**config.mk**
```make
export PLATFORM = ihp-sg13g2
export DESIGN_NAME = adder_seq
export DESIGN_NICKNAME = d
export VERILOG_FILES = /design/src/rtl/alu_pkg.sv /design/src/rtl/add_slice.sv /design/src/rtl/adder_seq.sv
export SDC_FILE = /design/constraint.sdc
export NUM_CORES = 1
export LEC_CHECK = 0
export BUFFER_PORTS_ARGS = -buffer_cell sg13g2_buf_2
export CORE_ASPECT_RATIO = 0.6
export CORE_MARGIN = 22
export CORE_UTILIZATION = 35
export DETAILED_ROUTE_END_ITERATION = 12
export GPL_ROUTABILITY_DRIVEN = 0
export HOLD_SLACK_MARGIN = 0.03
export SYNTH_ARGS = -nofsm -noshare
export SYNTH_HDL_FRONTEND = slang
export SYNTH_SLANG_ARGS = --single-unit
```
**constraint.sdc**
```tcl
create_clock -name clk -period 3 [get_ports clk]
set_clock_uncertainty 0.1 [all_clocks]
set_input_delay 0.6 -clock clk [delete_from_list [all_inputs] [get_ports clk]]
set_output_delay 0.6 -clock clk [all_outputs]
set_load 0.005 [all_outputs]
```
**src/rtl/alu_pkg.sv**
```systemverilog
// alu_pkg: shared state encoding and chunk-count helpers for the sequential adder
package alu_pkg;

    typedef enum logic [1:0] {
        IDLE = 2'd0,
        RUN  = 2'd1,
        DONE = 2'd2
    } state_t;

    function automatic int nchunk(input int width, input int chunk);
        return width / chunk;
    endfunction

    function automatic int idx_w(input int n);
        return n > 1 ? $clog2(n) : 1;
    endfunction

endpackage

```
**src/rtl/add_slice.sv**
```systemverilog
// add_slice: combinational CHUNK-bit ripple adder exposing the carry into its top bit
module add_slice #(
    parameter int CHUNK = 1
) (
    input  logic [CHUNK-1:0] a,
    input  logic [CHUNK-1:0] b,
    input  logic             cin,
    output logic [CHUNK-1:0] s,
    output logic             cout,
    output logic             c_msb
);

    logic [CHUNK:0] c;

    assign c[0] = cin;

    for (genvar i = 0; i < CHUNK; i++) begin : g_bit
        assign s[i]   = a[i] ^ b[i] ^ c[i];
        assign c[i+1] = (a[i] & b[i]) | (c[i] & (a[i] ^ b[i]));
    end

    assign cout  = c[CHUNK];
    assign c_msb = c[CHUNK-1];

endmodule

```
**src/rtl/adder_seq.sv**
```systemverilog
// adder_seq: multi-cycle adder/subtractor, CHUNK bits per clock, with carry/overflow/zero flags
module adder_seq
    import alu_pkg::*;
#(
    parameter int WIDTH = 8,
    parameter int CHUNK = 1
) (
    input  logic             clk,
    input  logic             rst,
    input  logic             start,
    input  logic             sub,
    input  logic             carry_in,
    input  logic [WIDTH-1:0] a,
    input  logic [WIDTH-1:0] b,
    output logic             busy,
    output logic             done,
    output logic [WIDTH-1:0] sum,
    output logic             carry_out,
    output logic             overflow,
    output logic             zero
);

    localparam int NCHUNK = nchunk(WIDTH, CHUNK);
    localparam int KW = idx_w(NCHUNK);
    localparam logic [KW-1:0] K_LAST = KW'(NCHUNK - 1);

    if (WIDTH < 2 || WIDTH % CHUNK != 0) begin : g_bad_params
        $error("adder_seq: WIDTH must be >= 2 and a multiple of CHUNK");
    end

    state_t state_q, state_d;
    logic [KW-1:0] k_q, k_d;
    logic [WIDTH-1:0] a_q, a_d, b_q, b_d, part_q, part_d, sum_q, sum_d;
    logic carry_q, carry_d, cout_q, cout_d, ovf_q, ovf_d, zero_q, zero_d;
    logic [CHUNK-1:0] a_k, b_k, s_k;
    logic c_out, c_msb, accept;

    assign a_k = a_q[k_q*CHUNK +: CHUNK];
    assign b_k = b_q[k_q*CHUNK +: CHUNK];

    add_slice #(.CHUNK(CHUNK)) u_slice (
        .a    (a_k),
        .b    (b_k),
        .cin  (carry_q),
        .s    (s_k),
        .cout (c_out),
        .c_msb(c_msb)
    );

    assign accept = start && (state_q == IDLE || state_q == DONE);

    always_comb begin
        state_d = state_q;
        k_d     = k_q;
        a_d     = a_q;
        b_d     = b_q;
        carry_d = carry_q;
        part_d  = part_q;
        sum_d   = sum_q;
        cout_d  = cout_q;
        ovf_d   = ovf_q;
        zero_d  = zero_q;
        if (accept) begin
            state_d = RUN;
            a_d     = a;
            b_d     = sub ? ~b : b;
            carry_d = carry_in;
            k_d     = '0;
        end else if (state_q == DONE) begin
            state_d = IDLE;
        end else if (state_q == RUN) begin
            part_d[k_q*CHUNK +: CHUNK] = s_k;
            carry_d = c_out;
            k_d     = k_q + 1'b1;
            // The final chunk's slice supplies both the MSB carry-in and carry-out
            if (k_q == K_LAST) begin
                state_d = DONE;
                sum_d   = part_d;
                cout_d  = c_out;
                ovf_d   = c_msb ^ c_out;
                zero_d  = part_d == '0;
            end
        end
    end

    always_ff @(posedge clk) begin
        if (rst) begin
            state_q <= IDLE;
            k_q     <= '0;
            a_q     <= '0;
            b_q     <= '0;
            carry_q <= 1'b0;
            part_q  <= '0;
            sum_q   <= '0;
            cout_q  <= 1'b0;
            ovf_q   <= 1'b0;
            zero_q  <= 1'b1;
        end else begin
            state_q <= state_d;
            k_q     <= k_d;
            a_q     <= a_d;
            b_q     <= b_d;
            carry_q <= carry_d;
            part_q  <= part_d;
            sum_q   <= sum_d;
            cout_q  <= cout_d;
            ovf_q   <= ovf_d;
            zero_q  <= zero_d;
        end
    end

    assign busy      = state_q == RUN;
    assign done      = state_q == DONE;
    assign sum       = sum_q;
    assign carry_out = cout_q;
    assign overflow  = ovf_q;
    assign zero      = zero_q;

endmodule

```
==> results of run 1 <==
==> worst min-delay path by stage <==
stage,slack [ns],start,cells after the start,end
2_1_floorplan,0.17,state_q[1],2,state_q[1]
3_3_place_gp,0.19,sum[2],2,sum[2]
3_5_place_dp,0.19,sum[2],2,sum[2]
4_1_cts,0.20,sum[2],2,sum[2]
5_1_grt,0.22,sum[3],2,sum[3]
6_report,0.20,sum[6],2,sum[6]
==> area by class of cell <==
cell class | instances | share of cell area [%]
Tie cell | 40 | 6.55
Multi-Input combinational cell | 173 | 36.3
Inverter | 6 | 0.737
Timing Repair Buffer | 48 | 9.22
Clock buffer | 9 | 2.95
Sequential cell | 40 | 44.2
==> routing by layer <==
metal,GRT usage [%],up-vias
Metal2,9.44,733
Metal3,8.91,10
Metal1,-,942
Metal5,0,-
Metal4,0,0
==> critical path: cells and delay by family, from the launching register on <==
family	cells	cell delay, ns
buffers and inverters	2	0.34
and+or+nand+nor	2	0.33
xor gates and xnor gates	2	0.55
DFF	1	0.27
AOI/OAI and AO/OA	1	0.14
==> cells in the mapped netlist, drive strengths merged <==
library cell	number
and4	1
buf	14
nand2b	5
inv	6
nand4	4
nand3	7
nor2b	4
tiehi	1
mux2	5
a22oi	2
nand3b	2
nor3	14
or4	1
and2	1
a21oi	28
xor2	8
nor2	26
o21ai	12
dfrbpq	40
xnor2	5
a221oi	1
nand2	43
or2	1
nor4	3
==> flip-flops by register name, summed over array words and instances, names as in the netlist <==
| name | flops |
|---|---|
| overflow | 1 |
| sum | 8 |
| k_q | 3 |
| zero | 1 |
| part_q | 7 |
| b_q | 8 |
| carry_q | 1 |
| carry_out | 1 |
| a_q | 8 |
| state_q | 2 |
==> kinds of logic (layout without fill, tap and decap cells) <==
group	after synthesis	count (layout)	share of synthesized area [%]
AO/OA/AOI/OAI	43	43	10.6
multiplexers	5	5	2.41
AND/OR/NAND/NOR	112	112	24.7
XOR/XNOR	13	13	5.01
other	1	40	0.193
buffers and inverters	20	63	5.06
flip-flops	40	40	52.0
==> per-stage QoR <==
step / hold WS (ns) / instances
after global routing: 0.223 / 316
after floorplan: 0.170 / 273
after detailed placement: 0.192 / 307
after global placement: 0.188 / 307
after CTS: 0.204 / 316
final: 0.200 / 316
==> power breakdown <==
group	switching [mW]	internal (mW)
Clock	0.121	0.110
Sequential	0.00877	0.741
Combinational	0.0492	0.0335
==> run_results.csv, run 1 <==
group,metric,value,unit
outcome,status,"finished clean",
yosys,synth_cell_type_count,29,
setup_path,cp_max_fo,8,
setup_path,worstSetupStartpointType,"flip-flop",
yosys,synth_area_leaders,"dfrbpq_1, nand2_1, a21oi_1",
final_layout,regArea,0.00196,mm2
timing,period_share,62.4,%
clock_network,cts_made_buffers,9,
final_layout,syn2layout_area_growth,17.6,%
power,p_per_area,240,mW/mm2
final_layout,nets,339,
timing,setup_viol,0,
timing,rsz0062_at_grt,"no",
timing,worst_slack,1.13,ns
yosys,netlist_area,0.00376,mm2
clock_network,cts.hold.buffers_added,0,
floorplanning,io_pins,34,
setup_path,rrSetupSlack,1.13,ns
setup_path,cp_slowest_stage_delay,0.34,ns
setup_path,required,2.99,ns
grt,track_usage,4.59,%
setup_path,setup.worst_path.end_class,"flip-flop",
floorplanning,die-area,0.0221,mm2
clock_network,ctsLongestPathBuffers,2,
drt,drt_pre_antenna_iters,4,
min_path,hold_path_class,"flip-flop to flip-flop",
drt,wl_per_cell,22.5,um
place,dp_slack,1.13,ns
drt,totalWireLength,7110,um
timing,drv_fanout,0,
power,max-vdd-ir-drop,1.98,mV
drt,via_count,1685,
setup_path,r2r_start,"k_q[2]",
timing,max_freq,534,MHz
setup_path,startpoint,"k_q[2]",
setup_path,r2r_cells,7,
setup_path,crit_end,"part_q[4]",
clock_network,cts.sinks,40,
final_layout,final_common_cell,"nand2_1",
setup_path,timing_worst_setup_path_type,"flip-flop to flip-flop",
clock_network,ctsResizeCount,0,
drt,route.detailed.drc,0,
place,dp_hpwl,5650,um
timing,tightestPinTransition,0.352,ns
power,power.leakage,394,nW
drt,drtIter0Drc,46,
floorplanning,tap_cells,0,
grt,grt_pass1_vias,1864,
clock_network,cts_setup_buffers,0,
timing,hold_viol_final,0,
timing,slew_viol_final,0,
final_layout,antenna_cells,0,
final_layout,nFillCells,697,
place,placed_area,0.00430,mm2
yosys,synth_cells,234,
floorplanning,start_util,35.5,%
drt,vias_per_cell,5.33,
yosys,yosysWarningCount,1,
place,portBuffers,33,
final_layout,fin_area,0.00443,mm2
grt,grt-ovfl-total,0,
setup_path,r2r-end,"part_q[4]",
clock_network,clock_latency,0.23,ns
drt,top_layer,"Metal4",
grt,grt_max_degree,9,
floorplanning,die_h,124,um
clock_network,h-tree-depth,3,
floorplanning,coreArea,0.0106,mm2
drt,ant_nets,0,
yosys,ys_seq_area_share,52.0,%
power,total_power,1.06,mW
final_layout,drive_gt1_share,13.9,%
timing,fin_tns_setup,0,ns
yosys,synth_top_area_share,52.0,%
yosys,post-synth-top-area-cell,"dfrbpq_1",
floorplanning,rows,21,
grt,grt_first_pass_wirelength,11400,um
drt,metal2_length,3330,um
setup_path,crit_chain,"buf_1, inv_1, nand4_1, nand4_1, xnor2_1, xnor2_1, a21oi_1",
floorplanning,fp.dieW,178,um
timing,min_period,1.87,ns
clock_network,clk_pin_slew,0.04,ns
final_layout,fin_util,41.8,%
clock_network,cts_tree,"built",
timing,max_slew_margin,86.0,%
clock_network,root_buffer,"buf_4",
setup_path,slowest_stage,"xnor2_1",
drt,wl_metal3,3740,um
yosys,ys_seq_elements,40,
drt,wl_metal4,32,um
setup_path,crit_arrival,1.87,ns
flow_run,cap_violations,0,
final_layout,final_cell_mix,"nand2_1, dfrbpq_1, tiehi, buf_2, a21oi_1",
final_layout,multiInputGateArea,0.00161,mm2
grt,antenna_found_initial,0,
yosys,avgSynthCellArea,16.1,um2
Power figures use the tool's default switching activity.
==> run 2, diff against run 1 <==
--- a/config.mk
+++ b/config.mk
@@ -5,6 +5,7 @@
 export SDC_FILE = /design/constraint.sdc
 export NUM_CORES = 1
 export LEC_CHECK = 0
+export ABC_AREA = 1
 export BUFFER_PORTS_ARGS = -buffer_cell sg13g2_buf_2
 export CORE_ASPECT_RATIO = 0.6
 export CORE_MARGIN = 22
==> constraint.sdc (replaced) <==
create_clock -name clk -period 1.8 [get_ports clk]
set_clock_uncertainty 0.1 [all_clocks]
set_input_delay 0.36 -clock clk [delete_from_list [all_inputs] [get_ports clk]]
set_output_delay 0.36 -clock clk [all_outputs]
set_load 0.005 [all_outputs]
==> run 2 against run 1 <==
  * Die area is 6.4% higher
  * Total power up 93%
  * Synthesized area increased by 9.2%
  * Routed wire length is 12% higher
==> run_results.csv, run 2 <==
group,metric,value,unit
setup_path,required,1.75,ns
clock_network,cts_made_buffers,9,
yosys,synthFlopType,"dfrbpq_1",
timing,fin_tns_setup,0,ns
outcome,status,"finished clean",
yosys,synthTopCellsByCount,"dfrbpq_1, nand2_1, inv_1",
floorplanning,die_h,128,um
power,power.leakage,430,nW
clock_network,cts.hold.buffers_added,0,
final_layout,final_common_cell,"tiehi",
grt,track_usage,4.92,%
clock_network,h-tree-depth,3,
final_layout,final_cell_mix,"tiehi, nand2_1, dfrbpq_1, buf_2, inv_1",
timing,max_slew_margin,84.1,%
setup_path,crit_chain,"buf_2, nor3_2, nand2_1, nor2b_1, nand2_2, nand2_2, nand3_1, buf_1, nand3_1, nand2_1, nand2_1, nor2_1, nand2_2, nand2_2",
yosys,synth_cell_type_count,26,
drt,vias_per_cell,5.22,
setup_path,crit_family,"simple AND/OR/NAND/NOR gates",
final_layout,nFillCells,756,
final_layout,antenna_cells,0,
floorplanning,coreArea,0.0116,mm2
drt,totalWireLength,7980,um
yosys,ys_seq_area_share,47.7,%
timing,slew_viol_final,0,
clock_network,ctsLongestPathBuffers,2,
timing,max_freq,601,MHz
setup_path,slowest_stage,"dfrbpq_2",
drt,route.detailed.drc,0,
setup_path,setup.worst_path.end_class,"flip-flop",
clock_network,cts.sinks,40,
drt,drt_pre_antenna_iters,4,
clock_network,clk_pin_slew,0.03,ns
clock_network,clock_latency,0.17,ns
setup_path,critPathBufInv,2,
power,p_per_area,413,mW/mm2
timing,drv_fanout,0,
timing,hold_viol_final,0,
setup_path,cp_max_fo,8,
flow_run,cap_violations,0,
grt,grt-ovfl-total,0,
timing,tightestPinTransition,0.399,ns
drt,drtIter0Drc,90,
clock_network,root_buffer,"buf_8",
yosys,netlist_area,0.00411,mm2
floorplanning,start_util,35.4,%
floorplanning,io_pins,34,
timing,period_share,92.4,%
drt,via_count,1988,
yosys,yosysWarningCount,1,
yosys,post-synth-top-area-cell,"dfrbpq_1",
timing,rsz0062_at_grt,"no",
setup_path,cp_common_cell,"nand2_2",
grt,antenna_found_initial,0,
yosys,synth_area_leaders,"dfrbpq_1, nand2_1, a21oi_1",
timing,setup_viol,0,
setup_path,cp_slowest_stage_delay,0.25,ns
setup_path,crit_arrival,1.62,ns
final_layout,syn2layout_area_growth,20.7,%
floorplanning,fp.dieW,184,um
final_layout,nets,404,
power,max-vdd-ir-drop,4.22,mV
yosys,ys_seq_elements,40,
setup_path,worstSetupStartpointType,"flip-flop",
floorplanning,tap_cells,0,
floorplanning,die-area,0.0235,mm2
drt,ant_nets,0,
yosys,avgSynthCellArea,14.4,um2
clock_network,cts_tree,"built",
timing,hold_slack,0.196,ns
setup_path,timing_worst_setup_path_type,"flip-flop to flip-flop",
final_layout,drive_gt1_share,19.9,%
drt,wl_per_cell,20.9,um
yosys,synth_top_area_share,47.7,%
grt,grt_first_pass_wirelength,13000,um
grt,grt_max_degree,9,
place,portBuffers,33,
place,dp_hpwl,6470,um
min_path,hold_path_class,"flip-flop to flip-flop",
grt,grt_pass1_vias,2205,
floorplanning,rows,22,
yosys,synth_cells,285,
timing,min_period,1.66,ns
## run 2: cell types whose count changed in the layout (fill, tap and decap cells not counted), sizes merged, moves of 3 or more
| cell | previous run | this run |
|---|---|---|
| nor4 | 3 | 0 |
| nand2 | 43 | 52 |
| nor3 | 14 | 8 |
| mux2 | 5 | 0 |
| o21ai | 12 | 30 |
| inv | 6 | 38 |
| a21oi | 28 | 32 |
| nand2b | 5 | 2 |
| nand3 | 7 | 18 |
| xor2 | 8 | 0 |
| xnor2 | 5 | 8 |
| nor2b | 4 | 10 |
| buf | 57 | 68 |
## run 2: power breakdown
part	total, mW	internal, mW	switching (mW)
registers	1.28	1.25	0.0232
logic	0.182	0.0683	0.113
clock network	0.594	0.366	0.227
## run 2: timing repair
item | in CTS | in global routing
setup buffers | 0 | 6
resized for setup | 0 | 7
setup endpoints to repair | 0 | 15
## run 2: cell type report
type                       count  area, um2  share of cell area [%]
multi-input combinational    195       1780                    35.8
inverter                      38        223                    4.50
clock buffer                   9        212                    4.28
tie                           40        290                    5.85
sequential                    40       1970                    39.6
timing repair buffer          59        494                    9.95
## run 2: final timing paths
path	startpoint	end	slack, ns	depth (start not counted)
setup / recovery	k_q[0]	zero	0.14	14
hold / removal	carry_out	carry_out	0.20	2
setup reg to reg	k_q[0]	zero	0.14	14
hold reg to reg	carry_out	carry_out	0.20	2
## run 2: through the flow
step | instances | worst slack [ns] | instance area (um2) | power, mW | utilization, %
4_1_cts | 375 | 0.00977 | 4900 | 2.06 | 42.2
3_5_place_dp | 366 | 0.0271 | 4690 | 1.46 | 40.4
2_1_floorplan | 324 | 0.412 | 4390 | 1.40 | -
3_3_place_gp | 366 | 0.0753 | 4690 | 1.45 | 40.4
6_report | 381 | 0.137 | 4960 | 2.05 | 42.7
5_1_grt | 381 | 0.0191 | 4960 | 2.12 | 42.7
## run 2: logic make-up (layout without fill, tap and decap cells)
logic type | Yosys count | after routing | synth area share, %
buffers and inverters | 49 | 106 | 9.09
AOI/OAI and AO/OA | 63 | 63 | 14.2
and+or+nand+nor | 124 | 124 | 26.0
DFF | 40 | 40 | 47.7
other | 1 | 40 | 0.177
xor gates and xnor gates | 8 | 8 | 2.82
## run 2: metal layers
metal	global-route usage (%)	vias up	wire (um)	part of all wire [%]
Metal1	-	1100	-	-
Metal3	9.80	12	4380	55
Metal2	9.82	876	3530	44
Metal5	0	-	0	0
Metal4	0	0	62	0.78
## run 2: tightest hold or removal path, stage by stage, from the launching register on
cell and delay (ns):
dfrbpq_1 0.18, inv_1 0.03, o21ai_1 0.05
==> run 3, diff against run 2 <==
--- a/config.mk
+++ b/config.mk
@@ -7,12 +7,15 @@
 export LEC_CHECK = 0
 export ABC_AREA = 1
 export BUFFER_PORTS_ARGS = -buffer_cell sg13g2_buf_2
+export CELL_PAD_IN_SITES_DETAIL_PLACEMENT = 1
+export CELL_PAD_IN_SITES_GLOBAL_PLACEMENT = 1
 export CORE_ASPECT_RATIO = 0.6
 export CORE_MARGIN = 22
 export CORE_UTILIZATION = 35
 export DETAILED_ROUTE_END_ITERATION = 12
 export GPL_ROUTABILITY_DRIVEN = 0
-export HOLD_SLACK_MARGIN = 0.03
+export HOLD_SLACK_MARGIN = 0.1
+export PLACE_DENSITY_LB_ADDON = 0.1
 export SYNTH_ARGS = -nofsm -noshare
 export SYNTH_HDL_FRONTEND = slang
 export SYNTH_SLANG_ARGS = --single-unit
==> run 3 against run 2 <==
  * Global-route usage increased by 0.51 points
  * Critical path depth increased by 2
  * Total power increased by 0.92%
  * Clock power increased by 2%
  * Count of clock-buffer cells in the layout unchanged
  * Utilization increased by 0.66 points
  * Routed wire length increased by 11%
  * Final area increased by 1.5%
  * Non-clock buffer count increased by 4
  * Cell count increased by 1.0%
  * Via count increased by 1.7%
  * Setup slack improved by 0.031 ns
  * Critical endpoint unchanged
==> run_results.csv, run 3 (synthesis gave the netlist of run 2 again) <==
group,metric,value,unit
floorplanning,start_util,35.4,%
setup_path,setup.worst_path.end_class,"flip-flop",
power,p_per_area,411,mW/mm2
final_layout,multiInputGateArea,0.00178,mm2
floorplanning,tap_cells,0,
final_layout,antenna_cells,0,
setup_path,cp_max_fo,8,
drt,drt_pre_antenna_iters,4,
grt,grt_first_pass_wirelength,14200,um
setup_path,required,1.76,ns
timing,rsz0062_at_grt,"no",
drt,via_count,2021,
setup_path,r2r_cells,16,
clock_network,clock_latency,0.17,ns
final_layout,nets,408,
timing,period_share,90.7,%
floorplanning,rows,22,
setup_path,crit_chain,"buf_4, inv_8, nand3_1, nor2b_1, nor2_1, nand2_1, nor2_2, nand2_2, nand3_1, buf_4, nand2_2, a21oi_2, nand2_2, nor2_2, nand2_2, nand2_2",
power,max-vdd-ir-drop,23.3,mV
grt,antenna_found_initial,0,
timing,hold_slack,0.191,ns
setup_path,slowest_stage,"dfrbpq_1",
grt,track_usage,5.43,%
setup_path,crit_family,"simple AND/OR/NAND/NOR gates",
final_layout,regArea,0.00196,mm2
timing,min_period,1.63,ns
drt,vias_per_cell,5.25,
final_layout,final_common_cell,"tiehi",
outcome,status,"finished clean",
setup_path,critPathBufInv,3,
drt,route.detailed.drc,0,
setup_path,r2r-end,"zero",
timing,setup_viol,0,
setup_path,crit_arrival,1.59,ns
drt,totalWireLength,8860,um
final_layout,drive_gt1_share,21.0,%
grt,grt-ovfl-total,0,
grt,grt_max_degree,9,
clock_network,root_buffer,"buf_8",
place,dp_hpwl,7280,um
clock_network,cts_tree,"built",
drt,ant_nets,0,
power,total_power,2.07,mW
drt,wl_per_cell,23.0,um
min_path,hold_path_class,"flip-flop to flip-flop",
place,portBuffers,33,
setup_path,rrSetupSlack,0.17,ns
clock_network,clk_pin_slew,0.03,ns
grt,grt_pass1_vias,2299,
min_path,min_to,"sum[3]",
timing,fin_tns_setup,0,ns
floorplanning,fp.dieW,184,um
setup_path,r2r_start,"k_q[0]",
drt,drtIter0Drc,66,
final_layout,final_cell_mix,"tiehi, nand2_1, dfrbpq_1, buf_2, inv_1",
timing,worst_slack,0.167,ns
clock_network,ctsLongestPathBuffers,2,
floorplanning,io_pins,34,
clock_network,h-tree-depth,3,
clock_network,cts.sinks,40,
setup_path,cp_slowest_stage_delay,0.24,ns
timing,tightestPinTransition,0.325,ns
setup_path,timing_worst_setup_path_type,"flip-flop to flip-flop",
timing,drv_fanout,0,
clock_network,cts_made_buffers,9,
timing,max_slew_margin,87.0,%
setup_path,cp_common_cell,"nand2_2",
floorplanning,die-area,0.0235,mm2
floorplanning,die_h,128,um
timing,slew_viol_final,0,
final_layout,nFillCells,850,
floorplanning,coreArea,0.0116,mm2
timing,max_freq,612,MHz
final_layout,syn2layout_area_growth,22.6,%
place,dp_slack,0.0656,ns
flow_run,cap_violations,0,
setup_path,worstSetupStartpointType,"flip-flop",
timing,hold_viol_final,0,
min_path,min_from,"sum[3]",
power,power.leakage,399,nW
min_path,holdPathStages,2,
-- run 3: final cells by class --
| cell class | instances | share of cell area (%) |
|---|---|---|
| Inverter | 38 | 4.43 |
| Multi-Input combinational cell | 195 | 35.4 |
| Tie cell | 40 | 5.76 |
| Timing Repair Buffer | 63 | 11.3 |
| Clock buffer | 9 | 4.21 |
| Sequential cell | 40 | 39.0 |
-- run 3: report_power, final --
| group | internal (mW) | switching (mW) | total (mW) |
|---|---|---|---|
| logic | 0.0768 | 0.116 | 0.193 |
| registers | 1.25 | 0.0205 | 1.27 |
| clock network | 0.367 | 0.238 | 0.605 |
-- run 3: worst reg2reg max path: stages (launching register included) --
cell and delay (ns):
dfrbpq_1 0.24, buf_4 0.15, inv_8 0.04, nand3_1 0.08, nor2b_1 0.05, nor2_1 0.06, nand2_1 0.07, nor2_2 0.07
nand2_2 0.07, nand3_1 0.05, buf_4 0.10, nand2_2 0.11, a21oi_2 0.12, nand2_2 0.06, nor2_2 0.07, nand2_2 0.05
nand2_2 0.03
-- run 3: per-layer routing --
layer   vias up  part of all wire (%)  wire, um  global-route usage [%]
Metal1     1110                     -         -                       -
Metal2      907                    45      4030                    11.2
Metal3        4                    54      4820                    10.6
Metal4        0                  0.16        14                       0
Metal5        -                     0         0                       0
-- run 3: worst max path at each step --
stage	startpoint	endpoint	slack, ns	cells past startpoint
6_report	k_q[0]	zero	0.17	16
5_1_grt	k_q[0]	zero	0.02	16
4_1_cts	k_q[1]	sum[2]	0.05	14
3_5_place_dp	k_q[1]	sum[2]	0.07	14
3_3_place_gp	k_q[1]	sum[2]	0.07	12
2_1_floorplan	k_q[1]	zero	0.41	15
-- run 3: metrics by stage --
stage,cell area [um2],std cells,util [%]
CTS,4990,382,43.0
detailed placement,4780,373,41.1
global placement,4780,373,41.1
floorplan,4390,324,-
global route,5040,385,43.4
finish,5040,385,43.4
-- run 3: repair_timing --
action,in CTS,in global routing
setup buffers,0,3
setup endpoints to repair,0,14
hold buffers,0,0
resized for setup,0,6
